--- src/rtl/sync_noc_router.sv ---
// Synchronous N-port NoC router. Each input has a flit FIFO, routing is table-driven, and each output has a round-robin arbiter.
// A head flit with an illegal route (out of range, or a U-turn on a link port) is discarded and reported on drop_pulse.
module sync_noc_router #(
    parameter int WIDTH         = 12,
    parameter int NUM_PORTS     = 4,
    parameter int FIFO_DEPTH    = 4,
    parameter int ADDR_BITS     = 3,
    parameter int SOURCE_ROUTER = 0,
    parameter logic [(2**ADDR_BITS)*$clog2(NUM_PORTS)-1:0] ROUTE_TABLE = 16'h79E4
) (
    input  logic                       clk,
    input  logic                       reset,
    input  logic [NUM_PORTS*WIDTH-1:0] in_data,
    input  logic [NUM_PORTS-1:0]       in_valid,
    output logic [NUM_PORTS-1:0]       in_ready,
    output logic [NUM_PORTS*WIDTH-1:0] out_data,
    output logic [NUM_PORTS-1:0]       out_valid,
    input  logic [NUM_PORTS-1:0]       out_ready,
    output logic [NUM_PORTS-1:0]       drop_pulse
);
    localparam int PB = $clog2(NUM_PORTS);
    localparam int AW = $clog2(FIFO_DEPTH);
    localparam int CW = AW + 1;
    localparam logic [ADDR_BITS-1:0] SRC_ADDR = ADDR_BITS'(SOURCE_ROUTER);
    localparam logic [PB:0]          NP       = (PB+1)'(NUM_PORTS);
    localparam logic [CW-1:0]        FULL_CNT = CW'(FIFO_DEPTH);
    localparam logic [PB-1:0]        LAST_IDX = PB'(NUM_PORTS - 1);

    logic [NUM_PORTS-1:0] w_push;
    logic [NUM_PORTS-1:0] w_pop;
    logic [NUM_PORTS-1:0] w_drop;
    logic [NUM_PORTS-1:0] w_nonempty;
    logic [NUM_PORTS-1:0] w_legal;
    logic [WIDTH-1:0]     w_head [NUM_PORTS];
    logic [PB:0]          w_tgt [NUM_PORTS];
    logic [PB-1:0]        w_table [2**ADDR_BITS];
    logic [NUM_PORTS-1:0] w_grant_vld;
    logic [PB-1:0]        w_grant_idx [NUM_PORTS];

    logic [PB-1:0]        r_rr [NUM_PORTS];
    logic [WIDTH-1:0]     r_out_data [NUM_PORTS];
    logic [NUM_PORTS-1:0] r_out_valid;
    logic [NUM_PORTS-1:0] r_drop_pulse;

    genvar gi;

    for (gi = 0; gi < 2**ADDR_BITS; gi++) begin : g_tbl
        assign w_table[gi] = ROUTE_TABLE[gi*PB +: PB];
    end

    for (gi = 0; gi < NUM_PORTS; gi++) begin : g_in
        logic [WIDTH-1:0]     r_mem [FIFO_DEPTH];
        logic [AW-1:0]        r_wr_ptr;
        logic [AW-1:0]        r_rd_ptr;
        logic [CW-1:0]        r_count;
        logic [ADDR_BITS-1:0] w_dest;

        assign in_ready[gi]   = !reset && (r_count != FULL_CNT);
        assign w_push[gi]     = in_valid[gi] && in_ready[gi];
        assign w_nonempty[gi] = (r_count != '0);
        // Head is read combinationally so an accepted flit can reach its output on the very next edge.
        assign w_head[gi]     = r_mem[r_rd_ptr];
        assign w_dest         = w_head[gi][ADDR_BITS:1];
        assign w_tgt[gi]      = (w_dest == SRC_ADDR) ? '0 : {1'b0, w_table[w_dest]};
        assign w_legal[gi]    = (w_tgt[gi] < NP) && !((gi != 0) && (w_tgt[gi] == (PB+1)'(gi)));
        assign w_drop[gi]     = w_nonempty[gi] && !w_legal[gi];

        always_ff @(posedge clk) begin
            if (w_push[gi]) begin
                r_mem[r_wr_ptr] <= in_data[gi*WIDTH +: WIDTH];
            end
        end

        always_ff @(posedge clk) begin
            if (reset) begin
                r_wr_ptr <= '0;
                r_rd_ptr <= '0;
                r_count  <= '0;
            end else begin
                if (w_push[gi]) begin
                    r_wr_ptr <= r_wr_ptr + 1'b1;
                end
                if (w_pop[gi]) begin
                    r_rd_ptr <= r_rd_ptr + 1'b1;
                end
                case ({w_push[gi], w_pop[gi]})
                    2'b10:   r_count <= r_count + 1'b1;
                    2'b01:   r_count <= r_count - 1'b1;
                    default: r_count <= r_count;
                endcase
            end
        end

        assign out_data[gi*WIDTH +: WIDTH] = r_out_data[gi];
    end

    // A head targets exactly one output, so each input is granted at most once per cycle.
    always_comb begin
        logic [PB:0]   w_sum;
        logic [PB-1:0] w_idx;
        w_sum       = '0;
        w_idx       = '0;
        w_grant_vld = '0;
        w_pop       = w_drop;
        for (int o = 0; o < NUM_PORTS; o++) begin
            w_grant_idx[o] = '0;
            if (!r_out_valid[o] || out_ready[o]) begin
                for (int k = 0; k < NUM_PORTS; k++) begin
                    w_sum = {1'b0, r_rr[o]} + (PB+1)'(k);
                    if (w_sum >= NP) begin
                        w_sum = w_sum - NP;
                    end
                    w_idx = w_sum[PB-1:0];
                    if (!w_grant_vld[o] && w_nonempty[w_idx] && w_legal[w_idx] &&
                        (w_tgt[w_idx] == (PB+1)'(o))) begin
                        w_grant_vld[o] = 1'b1;
                        w_grant_idx[o] = w_idx;
                        w_pop[w_idx]   = 1'b1;
                    end
                end
            end
        end
    end

    always_ff @(posedge clk) begin
        if (reset) begin
            r_out_valid  <= '0;
            r_drop_pulse <= '0;
            for (int o = 0; o < NUM_PORTS; o++) begin
                r_out_data[o] <= '0;
                r_rr[o]       <= '0;
            end
        end else begin
            r_drop_pulse <= w_drop;
            for (int o = 0; o < NUM_PORTS; o++) begin
                if (w_grant_vld[o]) begin
                    r_out_data[o]  <= w_head[w_grant_idx[o]];
                    r_out_valid[o] <= 1'b1;
                    r_rr[o]        <= (w_grant_idx[o] == LAST_IDX) ? '0 : w_grant_idx[o] + 1'b1;
                end else if (out_ready[o]) begin
                    r_out_valid[o] <= 1'b0;
                end
            end
        end
    end

    assign out_valid  = r_out_valid;
    assign drop_pulse = r_drop_pulse;

endmodule

--- config.mk ---
export PLATFORM = asap7
export DESIGN_NAME = sync_noc_router
export DESIGN_NICKNAME = d
export VERILOG_FILES = /design/src/rtl/sync_noc_router.sv
export SDC_FILE = /design/constraint.sdc
export NUM_CORES = 1
export LEC_CHECK = 0
export BUFFER_PORTS_ARGS = -buffer_cell BUFx2_ASAP7_75t_R
export CAP_MARGIN = 20
export CORE_MARGIN = 1
export CORE_UTILIZATION = 25
export CORNER = BC
export DETAILED_ROUTE_END_ITERATION = 10
export PLACE_DENSITY = 0.39
export SYNTH_ARGS = -nofsm -noshare
export SYNTH_HDL_FRONTEND = slang
export SYNTH_SLANG_ARGS = --single-unit
export TNS_END_PERCENT = 30
--- constraint.sdc ---
# times in ps, capacitances in fF
create_clock -name clk -period 480 [get_ports clk]
set_input_delay 48 -clock clk [delete_from_list [all_inputs] [get_ports clk]]
set_output_delay 48 -clock clk [all_outputs]
set_load 5 [all_outputs]
==> metrics.md, run 1 <==
| Metric | Value |
|---|---|
| Run status | finished, final reports clean |
| Worst Hold Depth | 3 |
| Mean Syn Cell Area | between 0.1 and 0.15 um^2 |
| Std cell rows | 110 |
| Total global-route track usage | 0.06501 |
| RSZ-0062 raised after global routing | false |
| Final worst setup slack | 46.36 ps |
| Setup violators final | 0 |
| M4 Resource Use GR | 0.01143 |
| Synth warn | 1 |
| CTS tree | done |
| #FFs+latches synth | roughly 290 |
| Vias in the first global route | 14,141 |
| Global placer's final weighted congestion | between 0.5 and 0.6 |
| Slew Viols, Final | 0 |
| Area fraction in compound gates after synthesis | 0.3023 |
| Area of the multi-input gates | between 100 and 150 um^2 |
| Min cycle time layout | 433.6 ps |
| Worst-Margin Slew | 178.1 ps |
| Adder-Cell Fraction of Synth Area | 0 |
| Area post-placement | roughly 230 um^2 |
| First-pass GRT wire length | 8.377 mm |
| Layout fillers | 4,090 |
| VDD IR max | 6.799 mV |
| Skew-Pair Late Insertion Delay | ~69 ps |
| # DRC | 0 |
| Total congestion overflow | 0 |
| Pwr Density | 26,150 nW/um^2 |
| Busiest grt layer | M2 |
| Mapped Cells | 1,766 |
| CP startpoint kind | flop |
| DR vias | 15,639 |
| Largest net degree at the start of global routing | 40 |
| M2 usage | 0.1600 |
| Period Utilization, post-route | 0.9034 |
| PortBufs | 116 |
| Mapped cell area | 223.8 um^2 |
| Register Area | 84.86 um^2 |
| Worst min-delay path class | in -> reg |
| DRT iter0 DRCs | approximately 320 |
| Antenna cell count | 0 |
| WL final | 5.726 mm |
| CTS buffer count | 18 |
| GR Layer Usage M3 | 0.1310 |
| CP Capture Type | flop |
| Largest family of logic cells by synthesized area | compound AO/OA/AOI/OAI gates |
| Initial Utilization | 0.2523 |
| Critical path required time | between 500 and 600 ps |
| Final Hold Vio Count | 0 |
| Fmax | 2306 MHz |
| Dpl ws | 47.98 ps |
| Nets | 1,923 |
| WP data arrival | 494 ps |
| Area of the core | 886.9 um^2 |
| HPWL after DPL | 4.268 mm |
| Crit Path Class | reg -> reg |
| Worst-path fanout max | 14 |
| Worst clock skew | 7.807 ps |
| Post-DR vias/cell | 7.264 |
| Post-route cell area | 244.9 um^2 |
| P_leak | between 100 and 150 nW |
| Max_slew headroom | 0.4434 |
| Post-synth cell types | 40 |
| Post-synthesis xor/xnor area fraction | 0.01303 |
| Avg WL per Cell | 2.660 um |
| Final total negative setup slack | 0 ps |
| Hold slack | 6.937 ps |
| Share of layout cells above drive strength 1 | 0.2904 |
| H-tree Lvls | 1 |
| Syn-to-layout area delta | 9.420% |
| Simple-gate area share of the yosys netlist | 0.2388 |
| Die Height | 31.92 um |
| Register area share after synthesis | 0.3792 |
| IO Count | approximately 120 |
| CTS clk-pin slew, worst paths | approximately 14 ps |
| Worst reg2reg path depth | 12 |
| Drt pass-1 iters | 4 |
| Synthesized Nets | around 1,800 |
| Die width | 31.92 um |
| DRT antenna net count | 0 |
| Die area | 1019 um^2 |
| Post_cts resized | 0 |
| Clock buffer depth | 3 |
| Root buf cell | BUFx8 |
| Max-cap violations | 0 |
| CTS Sinks | 291 |
-- logic make-up (layout without fill, tap and decap cells) --
group / count (synthesis) / count (layout)
other: 1 / 1
AO/OA/AOI/OAI: 606 / 606
AND/OR/NAND/NOR: 599 / 599
flip-flops: 291 / 291
buffers and inverters: 251 / 362
XOR/XNOR: 18 / 18
-- placed cells by master (no fill, tap or decap), types with 5 or more instances in the layout --
cell,netlist,final
BUFx3,4,27
OA21x2,40,40
AND2x2,86,86
AND4x1,7,7
BUFx12,0,5
OAI22x1,23,23
OA211x2,94,94
OR3x1,27,27
AO22x1,29,29
OR5x1,5,5
AO32x1,8,8
XNOR2x2,14,14
NAND2x1,95,95
AOI21x1,27,27
AOI211x1,23,23
OR2x2,67,67
AOI221x1,13,13
AO21x1,276,276
INVx1,138,138
DFFHQNx1,291,291
BUFx16f,0,16
AO221x1,7,7
AO211x2,11,11
OR4x1,12,12
NOR2x1,247,247
BUFx2,102,168
OAI21x1,47,47
AND3x1,42,42
-- area by class of cell --
class,instances,area share
clock buffer,30,0.03001
sequential,291,0.3465
multi-input combinational,1223,0.5064
timing repair buffer,191,0.05847
inverter,139,0.02501
tap,276,0.03286
clock inverter,2,0.0005954
tie,1,0.0001786
-- state kept, by name, indices dropped and copies added (netlist names), named ones only --
signal and cells:
g_in.r_count 12, r_out_data 48, drop_pulse 3, g_in.r_wr_ptr 8, g_in.r_mem 192, g_in.r_rd_ptr 8
out_valid 4, r_rr 8
-- stage by stage --
step	utilization	cells	total power, mW
after floorplan	-	1766	5.219
after global placement	0.2637	2073	5.667
final	0.2761	2153	6.404
after global routing	0.2761	2153	6.655
after CTS	0.2761	2153	6.445
after detailed placement	0.2637	2073	5.669
-- final timing paths --
| kind | startpoint | endpoint | slack, ps |
|---|---|---|---|
| setup / recovery | flop | g_in[3].r_count[1]$_SDFFE_PP0P_ | 46 |
| hold / removal | in_data[20] | g_in[1].r_mem[3][8]$_DFFE_PP_ | 7 |
| setup reg to reg | flop | g_in[3].r_count[1]$_SDFFE_PP0P_ | 46 |
| hold reg to reg | r_out_data[2][1]$_SDFFCE_PN0P_ | r_out_data[2][1]$_SDFFCE_PN0P_ | 36 |
-- timing repair --
| item | CTS | global route |
|---|---|---|
| setup endpoints to repair | 0 | 0 |
| hold endpoints to repair | 192 | 0 |
| setup buffers | 0 | 0 |
| hold buffers | 48 | 0 |
-- report_power, final --
part / leakage [nW] / total (mW) / switching (mW) / internal, mW
registers: 43.8 / 1.82 / 0.276 / 1.55
logic: 97.2 / 3.81 / 2.00 / 1.81
clock network: 7.26 / 0.768 / 0.344 / 0.425
-- layer usage --
layer / share of wire / routed length [um]
M2: 0.45 / 2573
M3: 0.48 / 2721
M4: 0.047 / 270
M5: 0.028 / 159
M6: 0 / 0
M7: 0 / 0
-- synthesized netlist by cell type (all sizes together) --
cell,instances,area [um^2]
NOR2,248,21.75
AND3,42,3.674
AOI221,13,2.654
OA21,40,4.082
DFFHQN,291,84.86
AND2,86,7.523
OA211,94,10.96
NAND2,95,8.311
AO221,7,1.021
OR4,12,1.225
AO31,1,0.2333
OR2,67,5.861
XOR2,2,0.3208
AO211,11,2.566
OR5,5,0.5832
NAND3,3,0.4811
AND4,7,0.7144
OAI21,47,5.482
OAI22,23,3.353
AOI211,23,4.024
XNOR2,16,2.595
NOR3,3,0.4811
AO21,276,24.14
AOI22,2,0.2916
OA31,3,0.6561
OA22,2,0.2916
OR3,27,2.362
AND5,4,0.4666
AOI21,27,3.149
INV,139,6.124
BUF,112,8.777
TIELO,1,0.04374
AO32,8,0.9331
AO22,29,3.805
-- critical path: stages, from the launching register on --
cell	delay [ps]
DFFHQNx1	40
INVx1	34
OA211x2	53
OR2x2	23
OR4x1	35
OA211x2	39
OA211x2	32
AND3x1	17
OA211x2	23
OR5x1	55
NAND3x1	30
AND3x1	21
OA21x2	16
No activity file was read; power rests on OpenSTA's default activity.
==> run 2: changes to the inputs <==
--- a/config.mk
+++ b/config.mk
@@ -7,6 +7,7 @@
 export LEC_CHECK = 0
 export BUFFER_PORTS_ARGS = -buffer_cell BUFx2_ASAP7_75t_R
 export CAP_MARGIN = 20
+export CORE_ASPECT_RATIO = 0.8
 export CORE_MARGIN = 1
 export CORE_UTILIZATION = 25
 export CORNER = BC
==> metrics.md, run 2 (synthesis results as in run 1) <==
| Metric | Value |
|---|---|
| Run status | finished, final reports clean (unchanged) |
| Hold slack | 6.288 ps (was 6.937 ps) |
| HPWL after DPL | 4.282 mm (was 4.268 mm) |
| Register Area | 84.86 um^2 (unchanged) |
| Biggest register | g_in.r_mem (unchanged) |
| Area of the core | 883.0 um^2 (was 886.9 um^2) |
| Critical path required time | 539 ps (was 541 ps) |
| Root buf cell | BUFx8 (unchanged) |
| Worst clock skew | 6.808 ps (was 7.807 ps) |
| Area of the multi-input gates | 124.0 um^2 (unchanged) |
| Crit path capture | g_in[3].r_count[1]$_SDFFE_PP0P_ (unchanged) |
| Total global-route track usage | 0.06667 (was 0.06501) |
| Final core occ | 0.2771 (was 0.2761) |
| CP Depth | 12 (unchanged) |
| Period Utilization, post-route | 0.9085 (was 0.9034) |
| PortBufs | 116 (unchanged) |
| Total congestion overflow | 0 (unchanged) |
| Fmax | 2293 MHz (was 2306 MHz) |
| Post-CTS setup repair buffer count | 0 (unchanged) |
| DR vias | 15,698 (was 15,639) |
| WP data arrival | 495 ps (was 494 ps) |
| Nets | 1,921 (was 1,923) |
| Antenna cell count | 0 (unchanged) |
| CTS clk-pin slew, worst paths | 15 ps (was 14 ps) |
| Setup violators final | 0 (unchanged) |
| Avg WL per Cell | 2.733 um (was 2.660 um) |
| Crit path buf inv count | 1 (unchanged) |
| Global placer's final weighted congestion | 0.5654 (was 0.5808) |
| Max-cap violations | 0 (unchanged) |
| Delay-heaviest family, CP | simple AND/OR/NAND/NOR gates (unchanged) |
| IO Count | 118 (unchanged) |
| Initial Utilization | 0.2535 (was 0.2523) |
| Final Hold Vio Count | 0 (unchanged) |
| Post_cts resized | 0 (unchanged) |
| Post-DR vias/cell | 7.405 (was 7.264) |
| Hold buffers post-CTS | 50 (was 48) |
| Min cycle time layout | 436.1 ps (was 433.6 ps) |
| Final total negative setup slack | 0 ps (unchanged) |
| CP Capture Type | flop (unchanged) |
| Total power | 6.478 mW (was 6.404 mW) |
| Worst reg2reg path depth | 12 (unchanged) |
| P_leak | 149.1 nW (was 148.3 nW) |
| Pwr Density | 26,480 nW/um^2 (was 26,150 nW/um^2) |
| Worst-path fanout max | 14 (unchanged) |
| Skew-Pair Late Insertion Delay | 70 ps (was 69 ps) |
| Most frequent cells in the layout | DFFHQNx1, AO21x1, NOR2x1, BUFx2, INVx1 (unchanged) |
| Worst path slowest cell | OR5x1 (unchanged) |
| Max_slew headroom | 0.4462 (was 0.4434) |
| Slew Viols, Final | 0 (unchanged) |
| Std cell rows | 98 (was 110) |
| Share of layout cells above drive strength 1 | 0.2892 (was 0.2904) |
| Syn-to-layout area delta | 9.322% (was 9.420%) |
| CTS buffer count | 18 (unchanged) |
| Largest net degree at the start of global routing | 40 (unchanged) |
| Clock buffer depth | 3 (unchanged) |
| H-tree Lvls | 1 (unchanged) |
| Die area | 1020 um^2 (was 1019 um^2) |
| Commonest non-fill, non-tap cell in the layout | DFFHQNx1 (unchanged) |
| Die Height | 28.76 um (was 31.92 um) |
| CP startpoint kind | flop (unchanged) |
| Layout fillers | 3,972 (was 4,090) |
| Die width | 35.45 um (was 31.92 um) |
| Crit path largest cell delay | 56 ps (was 55 ps) |
| VDD IR max | 5.824 mV (was 6.799 mV) |
| Worst min-delay path class | in -> reg (unchanged) |
| Worst path most repeated cell | OA211x2 (unchanged) |
| Worst-Margin Slew | 177.2 ps (was 178.1 ps) |
| WL final | 5.795 mm (was 5.726 mm) |
| CTS tree | done (unchanged) |
| Vias in the first global route | 14,070 (was 14,141) |
| Terminus of the critical flop-to-flop path | g_in[3].r_count[1]$_SDFFE_PP0P_ (unchanged) |
| Largest regs | g_in.r_mem: 192 flops, r_out_data: 48 flops, g_in.r_count: 12 flops (unchanged) |
| RSZ-0062 raised after global routing | false (unchanged) |
| Register-to-register setup slack | 44 ps (was 46 ps) |
| Max reg flops | 192 (unchanged) |
| Crit Path Class | reg -> reg (unchanged) |
| CTS Sinks | 291 (unchanged) |
| Crit-path cells | INVx1, OA211x2, OR2x2, OR4x1, OA211x2, OA211x2, AND3x1, OA211x2, OR5x1, NAND3x1, AND3x1, OA21x2 (unchanged) |
| DRT iter0 DRCs | 316 (was 317) |
| DRT antenna net count | 0 (unchanged) |
| Drt pass-1 iters | 4 (unchanged) |
| # DRC | 0 (unchanged) |
| First-pass GRT wire length | 8.507 mm (was 8.377 mm) |
[run 2: report_power, final]
part / internal [mW] / switching, mW
combinational: 1.80 / 2.02
sequential: 1.55 / 0.278
clock: 0.486 / 0.350
[run 2: final cells by class]
class | count | area share
multi-input combinational | 1223 | 0.5068
inverter | 139 | 0.02503
tie | 1 | 0.0001788
timing repair buffer | 189 | 0.05768
clock inverter | 2 | 0.0005959
tap | 246 | 0.02932
sequential | 291 | 0.3468
clock buffer | 29 | 0.03355
[run 2: metrics by stage]
stage	setup slack [ps]	cells	instance area [um^2]
2_1_floorplan	87.80	1766	223.8
3_3_place_gp	43.14	2039	232.7
3_5_place_dp	42.78	2039	232.7
4_1_cts	45.03	2120	244.7
5_1_grt	29.93	2120	244.7
6_report	43.91	2120	244.7
[run 2: how the worst min path moves through the flow]
stage,start,to,cells past startpoint
final,in_data[4],g_in[0].r_mem[3][4]$_DFFE_PP_,3
after global routing,in_data[4],g_in[0].r_mem[1][4]$_DFFE_PP_,3
after global placement,r_out_data[2][1]$_SDFFCE_PN0P_,r_out_data[2][1]$_SDFFCE_PN0P_,1
after detailed placement,r_out_data[2][3]$_SDFFCE_PN0P_,r_out_data[2][3]$_SDFFCE_PN0P_,1
after floorplan,r_out_data[2][1]$_SDFFCE_PN0P_,r_out_data[2][1]$_SDFFCE_PN0P_,1
after CTS,in_data[40],g_in[3].r_mem[2][4]$_DFFE_PP_,3
[run 2: metal layers]
metal  routed length (um)  share of wire  GRT usage  vias to the layer above
M1                      -              -          -                     6235
M2                   2775           0.48     0.1755                     8758
M3                   2573           0.44     0.1251                      591
M4                    291          0.050    0.01229                      112
M5                    154          0.027    0.01212                        2
M6                      0              0          0                        0
M7                      0              0          0                        -
[run 2: worst reg2reg max path, stage by stage, from the launching register on]
cell and delay (ps):
DFFHQNx1 39, INVx1 34, OA211x2 55, OR2x2 23
OR4x1 35, OA211x2 40, OA211x2 33, AND3x1 17
OA211x2 23, OR5x1 56, NAND3x1 34, AND3x1 22
OA21x2 16
